==> config.mk <==
export PLATFORM = ihp-sg13g2
export DESIGN_NAME = instr_fetch_flat
export DESIGN_NICKNAME = d
export VERILOG_FILES = /design/src/rtl/instr_fetch_if.sv /design/src/rtl/instr_fetch.sv /design/src/flat_wrapper.sv
export SDC_FILE = /design/constraint.sdc
export NUM_CORES = 1
export LEC_CHECK = 0
export ABC_CLOCK_PERIOD_IN_PS = 4200
export BUFFER_PORTS_ARGS = -buffer_cell sg13g2_buf_2
export CAP_MARGIN = 40
export CORE_ASPECT_RATIO = 1.4
export CORE_MARGIN = 25
export CORE_UTILIZATION = 25
export CTS_BUF_LIST = sg13g2_buf_2
export DETAILED_ROUTE_END_ITERATION = 10
export PLACE_DENSITY = 0.39
export SLEW_MARGIN = 10
export SYNTH_ARGS = -nofsm -noshare
export SYNTH_HDL_FRONTEND = slang
export SYNTH_SLANG_ARGS = --single-unit
==> constraint.sdc <==
create_clock -name CLK -period 4.2 [get_ports CLK]
set_clock_uncertainty 0.05 [all_clocks]
set_input_delay 0.84 -clock CLK [delete_from_list [all_inputs] [get_ports CLK]]
set_output_delay 0.84 -clock CLK [all_outputs]
set_load 0.1 [all_outputs]
==> src/rtl/instr_fetch_if.sv <==
// Fetch-stage bundle: PC register, instruction memory, redirect and decode sides.
// Pure wiring, no latency of its own.
// Backpressure flows through IMEM_GNT (memory side) and DEC_READY (decode side).
interface instr_fetch_if;
  logic [31:0] PC;
  logic [31:0] PC_NEXT;
  logic        PC_WRITE;
  logic [31:0] IMEM_ADDR;
  logic        IMEM_REQ;
  logic        IMEM_GNT;
  logic [31:0] IMEM_RDATA;
  logic        IMEM_RVALID;
  logic        REDIRECT;
  logic [31:0] REDIRECT_PC;
  logic [31:0] IR;
  logic [31:0] IR_PC;
  logic        IR_VALID;
  logic        DEC_READY;

  // Fetch stage side
  modport master (
    input  PC,
    output PC_NEXT, PC_WRITE,
    output IMEM_ADDR, IMEM_REQ,
    input  IMEM_GNT, IMEM_RDATA, IMEM_RVALID,
    input  REDIRECT, REDIRECT_PC,
    output IR, IR_PC, IR_VALID,
    input  DEC_READY
  );

  // Surrounding pipeline / memory side
  modport slave (
    output PC,
    input  PC_NEXT, PC_WRITE,
    input  IMEM_ADDR, IMEM_REQ,
    output IMEM_GNT, IMEM_RDATA, IMEM_RVALID,
    output REDIRECT, REDIRECT_PC,
    input  IR, IR_PC, IR_VALID,
    output DEC_READY
  );
endinterface

==> src/rtl/instr_fetch.sv <==
// Instruction fetch: drives the PC register, issues in-order memory reads, buffers {PC, instr}.
// Grant to IR_VALID is memory latency + 1 cycle; no response bypass.
// Requests stop when buffered + live in-flight fetches would exceed DEPTH; decode stalls via DEC_READY.
module instr_fetch #(
  parameter int DEPTH = 4
) (
  input logic           CLK,
  input logic           RESET,
  instr_fetch_if.master bus
);
  localparam int AW = $clog2(DEPTH);
  localparam int CW = AW + 1;
  localparam logic [CW:0]   DEPTH_W = DEPTH[CW:0];
  localparam logic [CW-1:0] DEPTH_C = DEPTH[CW-1:0];
  localparam logic [31:0]   NOP     = 32'h0000_0013;

  // Occupancy, outstanding requests, and responses still to be thrown away
  logic [CW-1:0] occ_cnt;
  logic [CW-1:0] out_cnt;
  logic [CW-1:0] drop_cnt;
  logic [CW-1:0] out_nxt;

  // Instruction buffer and the queue of PCs whose responses are still pending
  logic [31:0]   ir_mem [DEPTH];
  logic [31:0]   pc_mem [DEPTH];
  logic [31:0]   ifq    [DEPTH];
  logic [AW-1:0] wr_ptr;
  logic [AW-1:0] rd_ptr;
  logic [AW-1:0] ifq_wr;
  logic [AW-1:0] ifq_rd;

  logic          pop;
  logic          rsp;
  logic          push;
  logic          fetch;
  logic          credit_ok;
  logic [CW:0]   live;

  assign bus.IR_VALID  = (occ_cnt != '0);
  assign bus.IR        = bus.IR_VALID ? ir_mem[rd_ptr] : NOP;
  assign bus.IR_PC     = bus.IR_VALID ? pc_mem[rd_ptr] : 32'h0;
  assign bus.IMEM_ADDR = bus.PC;

  assign pop  = bus.IR_VALID & bus.DEC_READY & ~bus.REDIRECT;
  assign rsp  = bus.IMEM_RVALID & (out_cnt != '0);
  assign push = rsp & ~bus.REDIRECT & (drop_cnt == '0);

  // Buffered plus live in-flight entries, crediting a pop in this same cycle.
  // Stale responses do not occupy buffer space, so they are excluded.
  assign live = {1'b0, occ_cnt} + {1'b0, out_cnt} - {1'b0, drop_cnt} - {{CW{1'b0}}, pop};

  // The in-flight PC queue is DEPTH deep, so stale requests still count against it.
  assign credit_ok = (live < DEPTH_W) & ((out_cnt < DEPTH_C) | rsp);

  assign bus.IMEM_REQ = ~RESET & ~bus.REDIRECT & credit_ok;
  assign fetch        = bus.IMEM_REQ & bus.IMEM_GNT;
  assign out_nxt      = out_cnt + CW'(fetch) - CW'(rsp);

  // Next-PC select: redirect target (word aligned) wins over sequential fetch
  always_comb begin
    bus.PC_NEXT  = bus.PC + 32'd4;
    bus.PC_WRITE = 1'b0;
    if (!RESET) begin
      if (bus.REDIRECT) begin
        bus.PC_NEXT  = {bus.REDIRECT_PC[31:2], 2'b00};
        bus.PC_WRITE = 1'b1;
      end else if (fetch) begin
        bus.PC_WRITE = 1'b1;
      end
    end
  end

  // Counters and pointers; a redirect empties the buffer and marks all outstanding as stale
  always_ff @(posedge CLK) begin
    if (RESET) begin
      occ_cnt  <= '0;
      out_cnt  <= '0;
      drop_cnt <= '0;
      wr_ptr   <= '0;
      rd_ptr   <= '0;
      ifq_wr   <= '0;
      ifq_rd   <= '0;
    end else begin
      out_cnt <= out_nxt;
      if (fetch) ifq_wr <= ifq_wr + AW'(1);
      if (rsp)   ifq_rd <= ifq_rd + AW'(1);
      if (bus.REDIRECT) begin
        occ_cnt  <= '0;
        wr_ptr   <= '0;
        rd_ptr   <= '0;
        drop_cnt <= out_nxt;
      end else begin
        if (rsp && drop_cnt != '0) drop_cnt <= drop_cnt - CW'(1);
        if (push) wr_ptr <= wr_ptr + AW'(1);
        if (pop)  rd_ptr <= rd_ptr + AW'(1);
        occ_cnt <= occ_cnt + CW'(push) - CW'(pop);
      end
    end
  end

  // Storage writes; contents are only observed through valid pointers, so no reset
  always_ff @(posedge CLK) begin
    if (!RESET && fetch) ifq[ifq_wr] <= bus.PC;
    if (!RESET && push) begin
      ir_mem[wr_ptr] <= bus.IMEM_RDATA;
      pc_mem[wr_ptr] <= ifq[ifq_rd];
    end
  end
endmodule

==> src/flat_wrapper.sv <==
// flat-port wrapper written by rule: the top's interface ports become plain ports
module instr_fetch_flat 
#(
  parameter int DEPTH = 4
)
  (CLK, RESET, bus_PC, bus_PC_NEXT, bus_PC_WRITE, bus_IMEM_ADDR, bus_IMEM_REQ, bus_IMEM_GNT, bus_IMEM_RDATA, bus_IMEM_RVALID, bus_REDIRECT, bus_REDIRECT_PC, bus_IR, bus_IR_PC, bus_IR_VALID, bus_DEC_READY);
  instr_fetch_if bus_i ();
  input logic CLK;
  input logic RESET;
  input wire logic [$bits(bus_i.PC)-1:0] bus_PC;
  output wire logic [$bits(bus_i.PC_NEXT)-1:0] bus_PC_NEXT;
  output wire logic [$bits(bus_i.PC_WRITE)-1:0] bus_PC_WRITE;
  output wire logic [$bits(bus_i.IMEM_ADDR)-1:0] bus_IMEM_ADDR;
  output wire logic [$bits(bus_i.IMEM_REQ)-1:0] bus_IMEM_REQ;
  input wire logic [$bits(bus_i.IMEM_GNT)-1:0] bus_IMEM_GNT;
  input wire logic [$bits(bus_i.IMEM_RDATA)-1:0] bus_IMEM_RDATA;
  input wire logic [$bits(bus_i.IMEM_RVALID)-1:0] bus_IMEM_RVALID;
  input wire logic [$bits(bus_i.REDIRECT)-1:0] bus_REDIRECT;
  input wire logic [$bits(bus_i.REDIRECT_PC)-1:0] bus_REDIRECT_PC;
  output wire logic [$bits(bus_i.IR)-1:0] bus_IR;
  output wire logic [$bits(bus_i.IR_PC)-1:0] bus_IR_PC;
  output wire logic [$bits(bus_i.IR_VALID)-1:0] bus_IR_VALID;
  input wire logic [$bits(bus_i.DEC_READY)-1:0] bus_DEC_READY;
  assign bus_i.PC = bus_PC;
  assign bus_PC_NEXT = bus_i.PC_NEXT;
  assign bus_PC_WRITE = bus_i.PC_WRITE;
  assign bus_IMEM_ADDR = bus_i.IMEM_ADDR;
  assign bus_IMEM_REQ = bus_i.IMEM_REQ;
  assign bus_i.IMEM_GNT = bus_IMEM_GNT;
  assign bus_i.IMEM_RDATA = bus_IMEM_RDATA;
  assign bus_i.IMEM_RVALID = bus_IMEM_RVALID;
  assign bus_i.REDIRECT = bus_REDIRECT;
  assign bus_i.REDIRECT_PC = bus_REDIRECT_PC;
  assign bus_IR = bus_i.IR;
  assign bus_IR_PC = bus_i.IR_PC;
  assign bus_IR_VALID = bus_i.IR_VALID;
  assign bus_i.DEC_READY = bus_DEC_READY;
  instr_fetch #(.DEPTH(DEPTH)) u_core (.CLK(CLK), .RESET(RESET), .bus(bus_i));
endmodule
* Word-level counts from Yosys, hierarchy flattened *
Memory sizes are Yosys's and may differ from the RTL's. A register that Yosys moved wholly into a read port is not among the register bits.
Cells that the tools add are included.

cells by class
  $add $sub $neg = 13
  $lt $le $gt $ge = 2
  mux-type cells = 19
  bitwise operators = 12
  reduce and logical (&&, ||, !) cells = 10

operators by type and width
  kind                                                                  number
  32-bit 2-to-1 mux                                                     4
  32-bit by 3-bit adder with 32-bit output, second input constant       1
  2-bit 2-to-1 mux                                                      6
  1-bit AND                                                             9
  3-bit nonzero test                                                    3
  2-bit by 1-bit adder with 2-bit output, second input constant         4
  1-bit 2-to-1 mux                                                      7
  3-bit by 1-bit adder with 3-bit output                                2
  3-bit 2-to-1 mux                                                      2
  3-bit by 1-bit subtractor with 3-bit output                           2
  3-bit by 3-bit adder with 4-bit output                                1
  4-bit by 3-bit < comparator with 1-bit output, second input constant  1
  4-bit by 1-bit subtractor with 4-bit output                           1
  4-bit by 3-bit subtractor with 4-bit output                           1
  1-bit logical AND                                                     3
  3-bit zero test                                                       1
  3-bit < comparator, second input constant                             1
  3-bit by 1-bit subtractor with 3-bit output, second input constant    1
  1-bit NOT                                                             2
  2-bit nonzero test                                                    1
  2-bit OR reduction                                                    1
  1-bit zero test                                                       1
  1-bit OR                                                              1

word-level totals
  register bits = 17
  RAM bits = 384
  input port bits = 102
  output and inout port bits = 131
  memories = 3

memories
  memory         words  bits a word  read ports  clocked after memory_dff  wr ports  RTL line           RTL
  u_core.ifq     4      32           1           1                         1         instr_fetch.sv:26  logic [31:0] ifq [DEPTH];
  u_core.ir_mem  4      32           1           1                         1         instr_fetch.sv:24  logic [31:0] ir_mem [DEPTH];
  u_core.pc_mem  4      32           1           1                         1         instr_fetch.sv:25  logic [31:0] pc_mem [DEPTH];

* Logic depth before layout (Yosys ltp) *
Gate-level depths: netlist of run 1.

  depth in word-level cells = 11
  depth in mapped cells = 16
  gate-level depth less buffers = 9

* Least setup slack after synthesis of run 1 *
Ideal clock, no wire load.

  path type = input-to-output
  from = input bus_PC[5]
  to = output bus_PC_NEXT[30]
  data arrival time = 3.017 ns
  required time = 3.310 ns
  slack = 0.293 ns
  stages = 13
  buffers on the path = 4
  cells stage by stage = buf_8 > nand4_1 > buf_4 > nor4_2 > nand4_1 > nor3_2 > and4_1 > buf_8 > and4_1 > buf_8 > nand3_1 > xor2_1 > a21oi_1

on the way
  cells in the longest elaborated chain, start to end = 3

RTL lines
  what                                          RTL line            RTL
  from (decl)                                   flat_wrapper.sv:10  input wire logic [$bits(bus_i.PC)-1:0] bus_PC;
  32-bit by 3-bit adder with 32-bit output (*)  instr_fetch.sv:61   bus.PC_NEXT = bus.PC + 32'd4;
  32-bit 2-to-1 mux                             instr_fetch.sv:64   if (bus.REDIRECT) begin
  32-bit 2-to-1 mux (*)                         instr_fetch.sv:63   if (!RESET) begin
  to (decl)                                     flat_wrapper.sv:11  output wire logic [$bits(bus_i.PC_NEXT)-1:0] bus_PC_NEXT;

Every way passes the cells marked *; elsewhere a longest branch is shown, timed or not.

* Final worst setup path of run 1 *
  from = input bus_PC[5]
  to = output bus_PC_NEXT[24]

The elaborated chain is that of the path after synthesis.

==> run metrics, run 1 <==
maximum achievable frequency ~0.25 GHz; number of core rows 117; switching power share of the total 20.9%; antenna violations before repair 2; VDD IR max 1.83 mV; Worst Path Arrival 3.05 ns; Overall Global Routing Usage 5.38%; area of the multi-input gates ~14000 um2; Clock transition at path regs 0.05 ns; number of top-level pins 233; Total Wirelength 74.3 mm; max-capacitance violation count 0; post-synth top area cell dfrbpq_1; type of the setup path with the least slack in2out; Comb pwr share between 10% and 20%; DRC violation count after routing 0; clock buffer count from CTS between 100 and 150; starting density of the core 25.2%; status complete, but fails checks; layout cell share with drive strength beyond 1 17.9%; launching element type of the critical path input pin; shortest clock period the worst path allows after layout about 3.9 ns; main area contributors after synthesis dfrbpq_1, mux2_1, mux4_1, buf_1, and2_1; number of levels in the clock H-tree 4; clock latency of the later-clocked register in the worst-skew pair 0.69 ns; final max-slew violation count 0; PD cells 228 nW/um2; setup repair after global routing missed its margin false; Root Buffer Master buf_2; overflow left after global routing 0; vias per inst 5.46; TritonCTS clock tree done; Syn Std Cell Area 35200 um2; die boundary width 367 um; final period utilization between 90% and 100%; violated checks max-fanout violations; Sequential Power Share 65.5%; GP Congestion ~0.53; register area share after synthesis between 50 and 60%; number of global-route vias before repair ~13000; Max Buffers Root-to-Sink 3; Yosys warning total 1; global-route wire length before repair 108 mm; cell count after synthesis 1390; count of state elements after synthesis 405; Int Pwr 0.00749 W; Total Die Area 181000 um2; core outline area 140000 um2; die outline height slightly below 500 um; Via Count 11900; crit-path max FO 7; remaining max-slew budget at the tightest pin between 70% and 80%; slew at the pin closest to its max-slew limit a little under 0.6 ns; critical path data required time 3.31 ns; number of fillers in the final layout 9175; area overhead of the layout relative to synthesis 18.1%; leakage power summed over all cells 6320 nW; final-layout worst hold slack 0.270 ns; number of hold buffers added after CTS 0; hold crit path type reg2reg; routed len/inst 34.2 um; TritonCTS sink count 405; hold violation total from the final report 0; final core utilization 29.7%; mean area per synthesized cell between 20 and 30 um2; Detailed Routing Iterations Pass 1 4; post-DP HPWL 56.1 mm; pin count of the biggest net entering global routing 17; type of element capturing the critical path primary output; NetSw 0.00198 W; library cells used by synthesis 33; antenna viol nets, final 0; Clock Power Share 17.7%; Final Setup Violations 0; tap cell count 0; Yosys top cell area share 56.4%; number of port buffers 230; iteration-0 DRC count of the detailed router 347; max-fanout violation count 1; combined flip-flop and latch cell area roughly 20000 um2; final net count 2215
[power by group through the flow]
| stage | Clock [W] | Sequential [W] | Combinational [W] |
|---|---|---|---|
| final | 0.00168 | 0.00621 | 0.00159 |
| after global routing | 0.00194 | 0.00625 | 0.00175 |
| after CTS | 0.00174 | 0.00621 | 0.00163 |
| after detailed placement | 0 | 0.00631 | 0.00162 |
| after global placement | 0 | 0.00630 | 0.00162 |
| after floorplan | 0 | 0.00621 | 0.00128 |
[layer usage]
layer | vias to the layer above | GRT usage, % | routed length [um] | share of wire [%]
Metal4 | 0 | 0.0139 | 296 | 0.40
Metal1 | 6430 | - | - | -
Metal5 | - | 0 | 0 | 0
Metal2 | 5389 | 13.0 | 40800 | 55
Metal3 | 54 | 8.89 | 33200 | 45
[area by class of cell]
class | instances | share of cell area (%)
sequential | 405 | 47.7
multi-input combinational | 793 | 33.0
timing repair buffer | 374 | 8.49
tie | 405 | 7.07
clock buffer | 129 | 2.82
clock inverter | 51 | 0.685
inverter | 15 | 0.196
antenna | 3 | 0.0393
[cells in the mapped netlist]
cell and n:
nor4_2 1, a21oi_1 44, xor2_1 15, tiehi 1
buf_4 15, mux2_1 384, nand2b_1 6, nor3_1 15
nor3_2 1, nor4_1 4, nor2b_1 5, o21ai_1 10
a22oi_1 1, and2_1 69, a221oi_1 2, or2_1 7
nand4_1 7, inv_1 15, and4_1 4, mux4_1 96
and3_1 4, buf_1 110, buf_8 6, buf_2 45
a21oi_2 1, or3_1 2, dfrbpq_1 405, xnor2_1 27
nand3b_1 4, nand2_1 16, or4_1 2, nand3_1 13
nor2_1 53
[final timing paths]
path              slack, ns             endpoint  depth (start not counted)                start
hold / removal         0.27  u_core.ir_mem[2][5]                          1  u_core.ir_mem[2][5]
setup reg to reg       1.37    u_core.ifq[1][15]                         11    u_core.occ_cnt[1]
setup / recovery       0.26      bus_PC_NEXT[24]                         13            bus_PC[5]
hold reg to reg        0.27  u_core.ir_mem[2][5]                          1  u_core.ir_mem[2][5]
[placed cells by master, fill, tap and decap left out, types with 9 or more instances in the layout]
cell type and instances:
nand2_1 16, nand3_1 13, nor2_1 53, buf_1 123, dfrbpq_1 405, buf_16 9, a21oi_1 43, nor3_1 15
o21ai_1 10, mux4_1 96, xnor2_1 27, buf_2 367, and2_1 69, inv_1 64, mux2_1 384, tiehi 405
xor2_1 15
[sequential cells by signal, summed over array words and instances (netlist names), named ones only]
| signal | flops |
|---|---|
| u_core.ifq | 128 |
| u_core.ir_mem | 128 |
| u_core.pc_mem | 128 |
| u_core.drop_cnt | 3 |
| u_core.occ_cnt | 3 |
| u_core.out_cnt | 3 |
| u_core.ifq_rd | 2 |
| u_core.ifq_wr | 2 |
| u_core.rd_ptr | 2 |
| u_core.wr_ptr | 2 |
[repair_timing]
item | CTS | global route
setup buffers | 2 | 1
pin swaps | 3 | 5
gates resized for setup | 2 | 3
cloned | 0 | 0
setup endpoints to repair | 3 | 5
[critical path: stages]
cell and delay, ns:
buf_2 0.10, nand4_1 0.23, buf_2 0.16, nor4_2 0.12
buf_2 0.14, buf_1 0.15, and4_1 0.21, nand2_1 0.13
nor3_1 0.36, nand3_1 0.17, xor2_1 0.12, a21oi_1 0.18
buf_16 0.14
[kinds of logic (layout without fill, tap and decap cells)]
family | count (synthesis) | after routing | share of synthesized area [%]
mux | 480 | 480 | 30.2
xor+xnor | 42 | 42 | 1.73
flops | 405 | 405 | 56.4
buf+inv | 191 | 569 | 4.68
compound gates | 58 | 58 | 1.55
simple gates | 213 | 213 | 5.44
other cells | 1 | 408 | 0.0206
[stage by stage]
| stage | std cells | worst slack, ns | TNS [ns] | power (W) | area (um2) |
|---|---|---|---|---|---|
| final | 2175 | 0.258 | 0 | 0.00948 | 41600 |
| after global routing | 2175 | 0.0108 | 0 | 0.00994 | 41600 |
| after CTS | 2171 | 0.0529 | 0 | 0.00958 | 41500 |
| after detailed placement | 1989 | -0.102 | -0.268 | 0.00792 | 40100 |
| after global placement | 1989 | -0.152 | -0.399 | 0.00791 | 40100 |
| after floorplan | 1794 | 0.293 | 0 | 0.00750 | 38100 |
(Power assumes the default switching activity.)
==> run 2: changes to the inputs <==
--- a/config.mk
+++ b/config.mk
@@ -13,7 +13,7 @@
 export CORE_UTILIZATION = 25
 export CTS_BUF_LIST = sg13g2_buf_2
 export DETAILED_ROUTE_END_ITERATION = 10
-export PLACE_DENSITY = 0.39
+export PLACE_DENSITY = 0.41
 export SLEW_MARGIN = 10
 export SYNTH_ARGS = -nofsm -noshare
 export SYNTH_HDL_FRONTEND = slang
==> run 2 against run 1 <==
Against the previous run: the flow still finishes with violations (max-fanout violations); worst setup slack improved by 0.063 ns; register-to-register slack better by 0.08 ns; via count increased by 0.10%; core utilization is essentially flat; sequential power about the same; routed wire length increased by 0.21%; power is 0.24% higher; count of clock-buffer cells in the layout unchanged; die area stayed put; cell count decreased by 0.23%; critical path depth increased by 1; global-route usage about the same; highest routed layer unchanged.
==> run metrics, run 2 (same netlist as run 1, synthesis figures left out) <==
VDD IR max 2.07 mV (+13%); hold violation total from the final report 0 (unchanged); maximum achievable frequency 0.258 GHz (+1.6%); global-route wire length before repair 108 mm (+0.38%); clock buffer count from CTS 119 (unchanged); Largest regs u_core.ifq (128), u_core.ir_mem (128), u_core.pc_mem (128); Critical Path, Cell by Cell buf_2 > nand4_1 > buf_2 > nor4_2 > buf_1 > nand4_1 > buf_1 > nor3_2 > and4_1 > and4_2 > nand4_1 > xor2_1 > a21oi_2 > buf_16; Total Die Area 181000 um2 (unchanged); routed len/inst 34.3 um (+0.44%); placement-stage worst setup slack 0.104 ns (+0.206 ns); Detailed Routing Iterations Pass 1 4 (unchanged); TritonCTS sink count 405 (unchanged); GP Congestion 0.530 (+0.42%); accumulated negative setup slack 0 ns (unchanged); number of top-level pins 233 (unchanged); final-layout worst hold slack 0.253 ns (-0.0176 ns); max-fanout violation count 1 (unchanged); violated checks max-fanout violations; final max-slew violation count 0 (unchanged); remaining max-slew budget at the tightest pin 72.7% (-4.2 points); overall power consumption 0.00950 W (+0.24%); overflow left after global routing 0 (unchanged); Root Buffer Master buf_2; antenna viol nets, final 0 (unchanged); number of global-route vias before repair 13500 (+1.1%); Total Wirelength 74.4 mm (+0.21%); TritonCTS clock tree done; Via Count 11900 (+0.10%); Max Buffers Root-to-Sink 3 (unchanged); tap cell count 0 (unchanged); launching element type of the critical path input pin; final setup slack of the worst path 0.321 ns (+0.0631 ns); type of element capturing the critical path primary output; Final Setup Violations 0 (unchanged); number of levels in the clock H-tree 4 (unchanged); final period utilization 92.4% (-1.5 points); final net count 2210 (-0.23%); die outline height 494 um (unchanged); iteration-0 DRC count of the detailed router 364 (+4.9%); crit-path max FO 7 (unchanged); critical path data required time 3.31 ns (about the same); leakage power summed over all cells 6330 nW (about the same); type of the setup path with the least slack in2out; clock latency of the later-clocked register in the worst-skew pair 0.67 ns (-0.02 ns); Overall Global Routing Usage 5.38% (about the same); worst stage delay on the critical path 0.29 ns (-0.07 ns); post-DP HPWL 55.5 mm (-1.1%); starting density of the core 25.2% (unchanged); number of core rows 117 (unchanged); number of port buffers 230 (unchanged); die boundary width 367 um (unchanged); core outline area 140000 um2 (unchanged); Clock transition at path regs 0.07 ns (+0.02 ns); vias per inst 5.48 (+0.33%); area overhead of the layout relative to synthesis 18.0% (about the same); status complete, but fails checks; pin count of the biggest net entering global routing 17 (unchanged); slew at the pin closest to its max-slew limit 0.684 ns (+0.106 ns); hold crit path type reg2reg; shortest clock period the worst path allows after layout 3.88 ns (-0.0631 ns); highest-count cells in the layout ignoring fill and taps dfrbpq_1, tiehi, mux2_1; Worst Path Arrival 2.99 ns (-0.06 ns); DRC violation count after routing 0 (unchanged); crit-path most repeated cell nand4_1; PD cells 229 nW/um2 (+0.32%); layout cell share with drive strength beyond 1 18.2% (+0.32 points); antenna violations before repair 2 (unchanged); setup repair after global routing missed its margin false; max-capacitance violation count 0 (unchanged); Slowest-stage cell, CP and4_2
## run 2: what timing repair did
action | 4_1_cts | 5_1_grt
hold endpoints to repair | 0 | 0
gates resized for setup | 0 | 2
hold buffers | 0 | 0
setup endpoints to repair | 0 | 11
setup buffers | 0 | 1
## run 2: worst paths after layout
| kind | start | endpoint | slack, ns | cells past startpoint |
|---|---|---|---|---|
| setup reg to reg | u_core.occ_cnt[1] | u_core.ifq[2][5] | 1.45 | 10 |
| setup / recovery | bus_PC[5] | bus_PC_NEXT[31] | 0.32 | 14 |
| hold reg to reg | u_core.ifq_rd[1] | register | 0.25 | 2 |
| hold / removal | u_core.ifq_rd[1] | register | 0.25 | 2 |
## run 2: stage by stage
step | cell area, um2 | utilization [%] | cells
global placement | 40000 | 28.6 | 1986
global route | 41500 | 29.7 | 2170
CTS | 41500 | 29.7 | 2166
finish | 41500 | 29.7 | 2170
detailed placement | 40000 | 28.6 | 1986
floorplan | 38100 | - | 1794
## run 2: where the power goes
group	internal (W)	switching, W
Clock	0.000640	0.00105
Combinational	0.000852	0.000751
Sequential	0.00601	0.000202
Total	0.00750	0.00200
## run 2: worst max-delay path, delay by kind of cell
kind,cells,cell delay (ns)
AO/OA/AOI/OAI,1,0.13
buffers and inverters,5,0.64
XOR/XNOR,1,0.15
AND/OR/NAND/NOR,7,1.23
## run 2: layout make-up
type / count / area, um2
diodes: 3 / 16.3
clock buffers: 129 / 1170
clock inverters: 51 / 301
fillers: 9173 / 98400
inverters: 15 / 81.6
multi-input cells: 793 / 13700
flip-flops and latches: 405 / 19800
tie cells: 405 / 2940
repair buffers: 369 / 3480
## run 2: layer usage
metal	vias to the layer above	track usage, %	wire, um
Metal3	60	8.66	32600
Metal1	6421	-	-
Metal4	0	0.0370	830
Metal2	5404	13.2	41100
Metal5	-	0	0
==> run 3: changes to the inputs <==
--- a/config.mk
+++ b/config.mk
@@ -10,10 +10,10 @@
 export CAP_MARGIN = 40
 export CORE_ASPECT_RATIO = 1.4
 export CORE_MARGIN = 25
-export CORE_UTILIZATION = 25
+export CORE_UTILIZATION = 49
 export CTS_BUF_LIST = sg13g2_buf_2
 export DETAILED_ROUTE_END_ITERATION = 10
-export PLACE_DENSITY = 0.41
+export PLACE_DENSITY = 0.71
 export SLEW_MARGIN = 10
 export SYNTH_ARGS = -nofsm -noshare
 export SYNTH_HDL_FRONTEND = slang
==> run 3 against run 2 <==
Against the previous run: register-to-register slack gained 0.03 ns; the run still ends with max-fanout violations unresolved; critical endpoint unchanged; routed wire length is 16% lower; count of clock-buffer cells in the layout is 16 lower.
==> run metrics, run 3 (same netlist as run 1, synthesis figures left out) <==
status complete, but fails checks; violated checks max-fanout violations; placed cell areas 39700 um2 (-0.81%); GP Congestion 0.574 (+8.3%); Largest regs u_core.ifq (128), u_core.ir_mem (128), u_core.pc_mem (128); final max-slew violation count 0 (unchanged); Total Die Area 101000 um2 (-44%); starting density of the core 49.7% (+25 points); type of the setup path with the least slack in2out; number of levels in the clock H-tree 4 (unchanged); iteration-0 DRC count of the detailed router 419 (+15%); number of global-route vias before repair 13000 (-3.3%); crit-path max FO 8 (+1); post-DP HPWL 47.8 mm (-14%); Antenna Diode Count 0 (-3); die boundary width 276 um (-25%); vias per inst 5.49 (+0.23%); clock buffer count from CTS 108 (-9.2%); CTS resizes 0 (unchanged); layout cell share with drive strength beyond 1 16.9% (-1.3 points); max-capacitance violation count 0 (unchanged); maximum achievable frequency 0.256 GHz (-0.73%); overflow left after global routing 0 (unchanged); shortest clock period the worst path allows after layout 3.91 ns (+0.0284 ns); routed len/inst 29.3 um (-14%); Sequential Power Share 67.0% (+1.7 points); antenna violations before repair 1 (-1); Non-Filler Cell Area, Final 41000 um2 (-1.2%); tap cell count 0 (unchanged); highest-count cells in the layout ignoring fill and taps dfrbpq_1, tiehi, mux2_1; Int Pwr 0.00741 W (-1.2%); remaining max-slew budget at the tightest pin 78.5% (+5.8 points); hold violation total from the final report 0 (unchanged); hold crit path type reg2reg; Comb pwr share 16.8% (about the same); Detailed Routing Iterations Pass 1 4 (unchanged); Clock transition at path regs 0.05 ns (-0.02 ns); final period utilization 93.0% (+0.68 points); final net count 2185 (-1.1%); TritonCTS clock tree done; launching element type of the critical path input pin; type of element capturing the critical path primary output; switching power share of the total 20.1% (-0.97 points); area overhead of the layout relative to synthesis 16.6%; final-layout worst hold slack 0.271 ns (+0.0185 ns); Worst Path Arrival 3.02 ns (+0.03 ns); accumulated negative setup slack 0 ns (unchanged); PD cells 226 nW/um2 (-1.3%); number of core rows 83 (-29%); setup repair after global routing missed its margin false; Total Wirelength 62.6 mm (-16%); Max Buffers Root-to-Sink 3 (unchanged); critical path data required time 3.31 ns (about the same); global-route wire length before repair 95.0 mm (-12%); VDD IR max 1.77 mV (-14%); number of port buffers 230 (unchanged); max-fanout violation count 1 (unchanged); number of top-level pins 233 (unchanged); Overall Global Routing Usage 8.04% (+2.7 points); die outline height 367 um (-26%); TritonCTS sink count 405 (unchanged); Via Count 11700 (-1.4%); slew at the pin closest to its max-slew limit 0.539 ns (-0.145 ns); Final Setup Violations 0 (unchanged); clock latency of the later-clocked register in the worst-skew pair 0.58 ns (-0.09 ns); pin count of the biggest net entering global routing 17 (unchanged); core outline area 70800 um2 (-49%); leakage power summed over all cells 2070 nW (-67%); NetSw 0.00186 W (-7.0%); DRC violation count after routing 0 (unchanged); antenna viol nets, final 0 (unchanged); Root Buffer Master buf_2; Clock Power Share 16.2% (-1.6 points)
-- run 3: area by class of cell --
cell class / count / area (um2)
Clock buffer: 113 / 1030
Tie cell: 405 / 2940
Sequential cell: 405 / 19800
Timing Repair Buffer: 355 / 3170
Multi-Input combinational cell: 793 / 13700
Inverter: 15 / 81.6
Clock inverter: 49 / 279
Fill cell: 3627 / 29700
-- run 3: path summary, 6_finish.rpt --
path	slack [ns]	start	endpoint	cells after the start
worst max register to register	1.48	u_core.occ_cnt[1]	u_core.ifq[2][26]	10
worst max-delay path	0.29	bus_PC[4]	bus_PC_NEXT[31]	12
worst min-delay path	0.27	u_core.pc_mem[3][3]	u_core.pc_mem[3][3]	1
worst min register to register	0.27	u_core.pc_mem[3][3]	u_core.pc_mem[3][3]	1
-- run 3: layer usage --
layer   routed length (um)  up-vias  part of all wire (%)  global-route usage (%)
Metal1                   -     6346                     -                       -
Metal2               32300     5276                    51                    19.1
Metal3               29700       96                    47                    13.6
Metal4                 630        2                   1.0                       0
Metal5                  14        -                 0.022                       0
-- run 3: critical path, cell delays in order --
cell     delay (ns)
buf_2          0.11
nand4_1        0.26
nor4_2         0.31
nand4_1        0.18
buf_4          0.12
nor3_2         0.11
and4_1         0.23
and4_1         0.24
nand4_1        0.20
xor2_1         0.15
a21oi_2        0.13
buf_16         0.12
-- run 3: metrics by stage --
| step | cells | power (W) | setup slack, ns | util [%] |
|---|---|---|---|---|
| 6_report | 2135 | 0.00927 | 0.293 | 58.0 |
| 4_1_cts | 2133 | 0.00929 | 0.0338 | 57.9 |
| 3_5_place_dp | 1971 | 0.00786 | 0.0436 | 56.1 |
| 5_1_grt | 2135 | 0.00961 | 0.111 | 58.0 |
| 2_1_floorplan | 1794 | 0.00750 | 0.293 | - |
| 3_3_place_gp | 1971 | 0.00781 | 0.0392 | 56.1 |
-- run 3: power by group through the flow --
stage | sequential (W) | clock (W) | combinational (W)
after global routing | 0.00624 | 0.00169 | 0.00168
after CTS | 0.00622 | 0.00151 | 0.00156
after detailed placement | 0.00631 | 0 | 0.00155
after floorplan | 0.00621 | 0 | 0.00128
after global placement | 0.00628 | 0 | 0.00153
final | 0.00621 | 0.00150 | 0.00155
-- run 3: repair_timing --
action,4_1_cts,5_1_grt
endpoints found under the setup margin,0,2
hold buffers,0,0
setup buffers,0,2
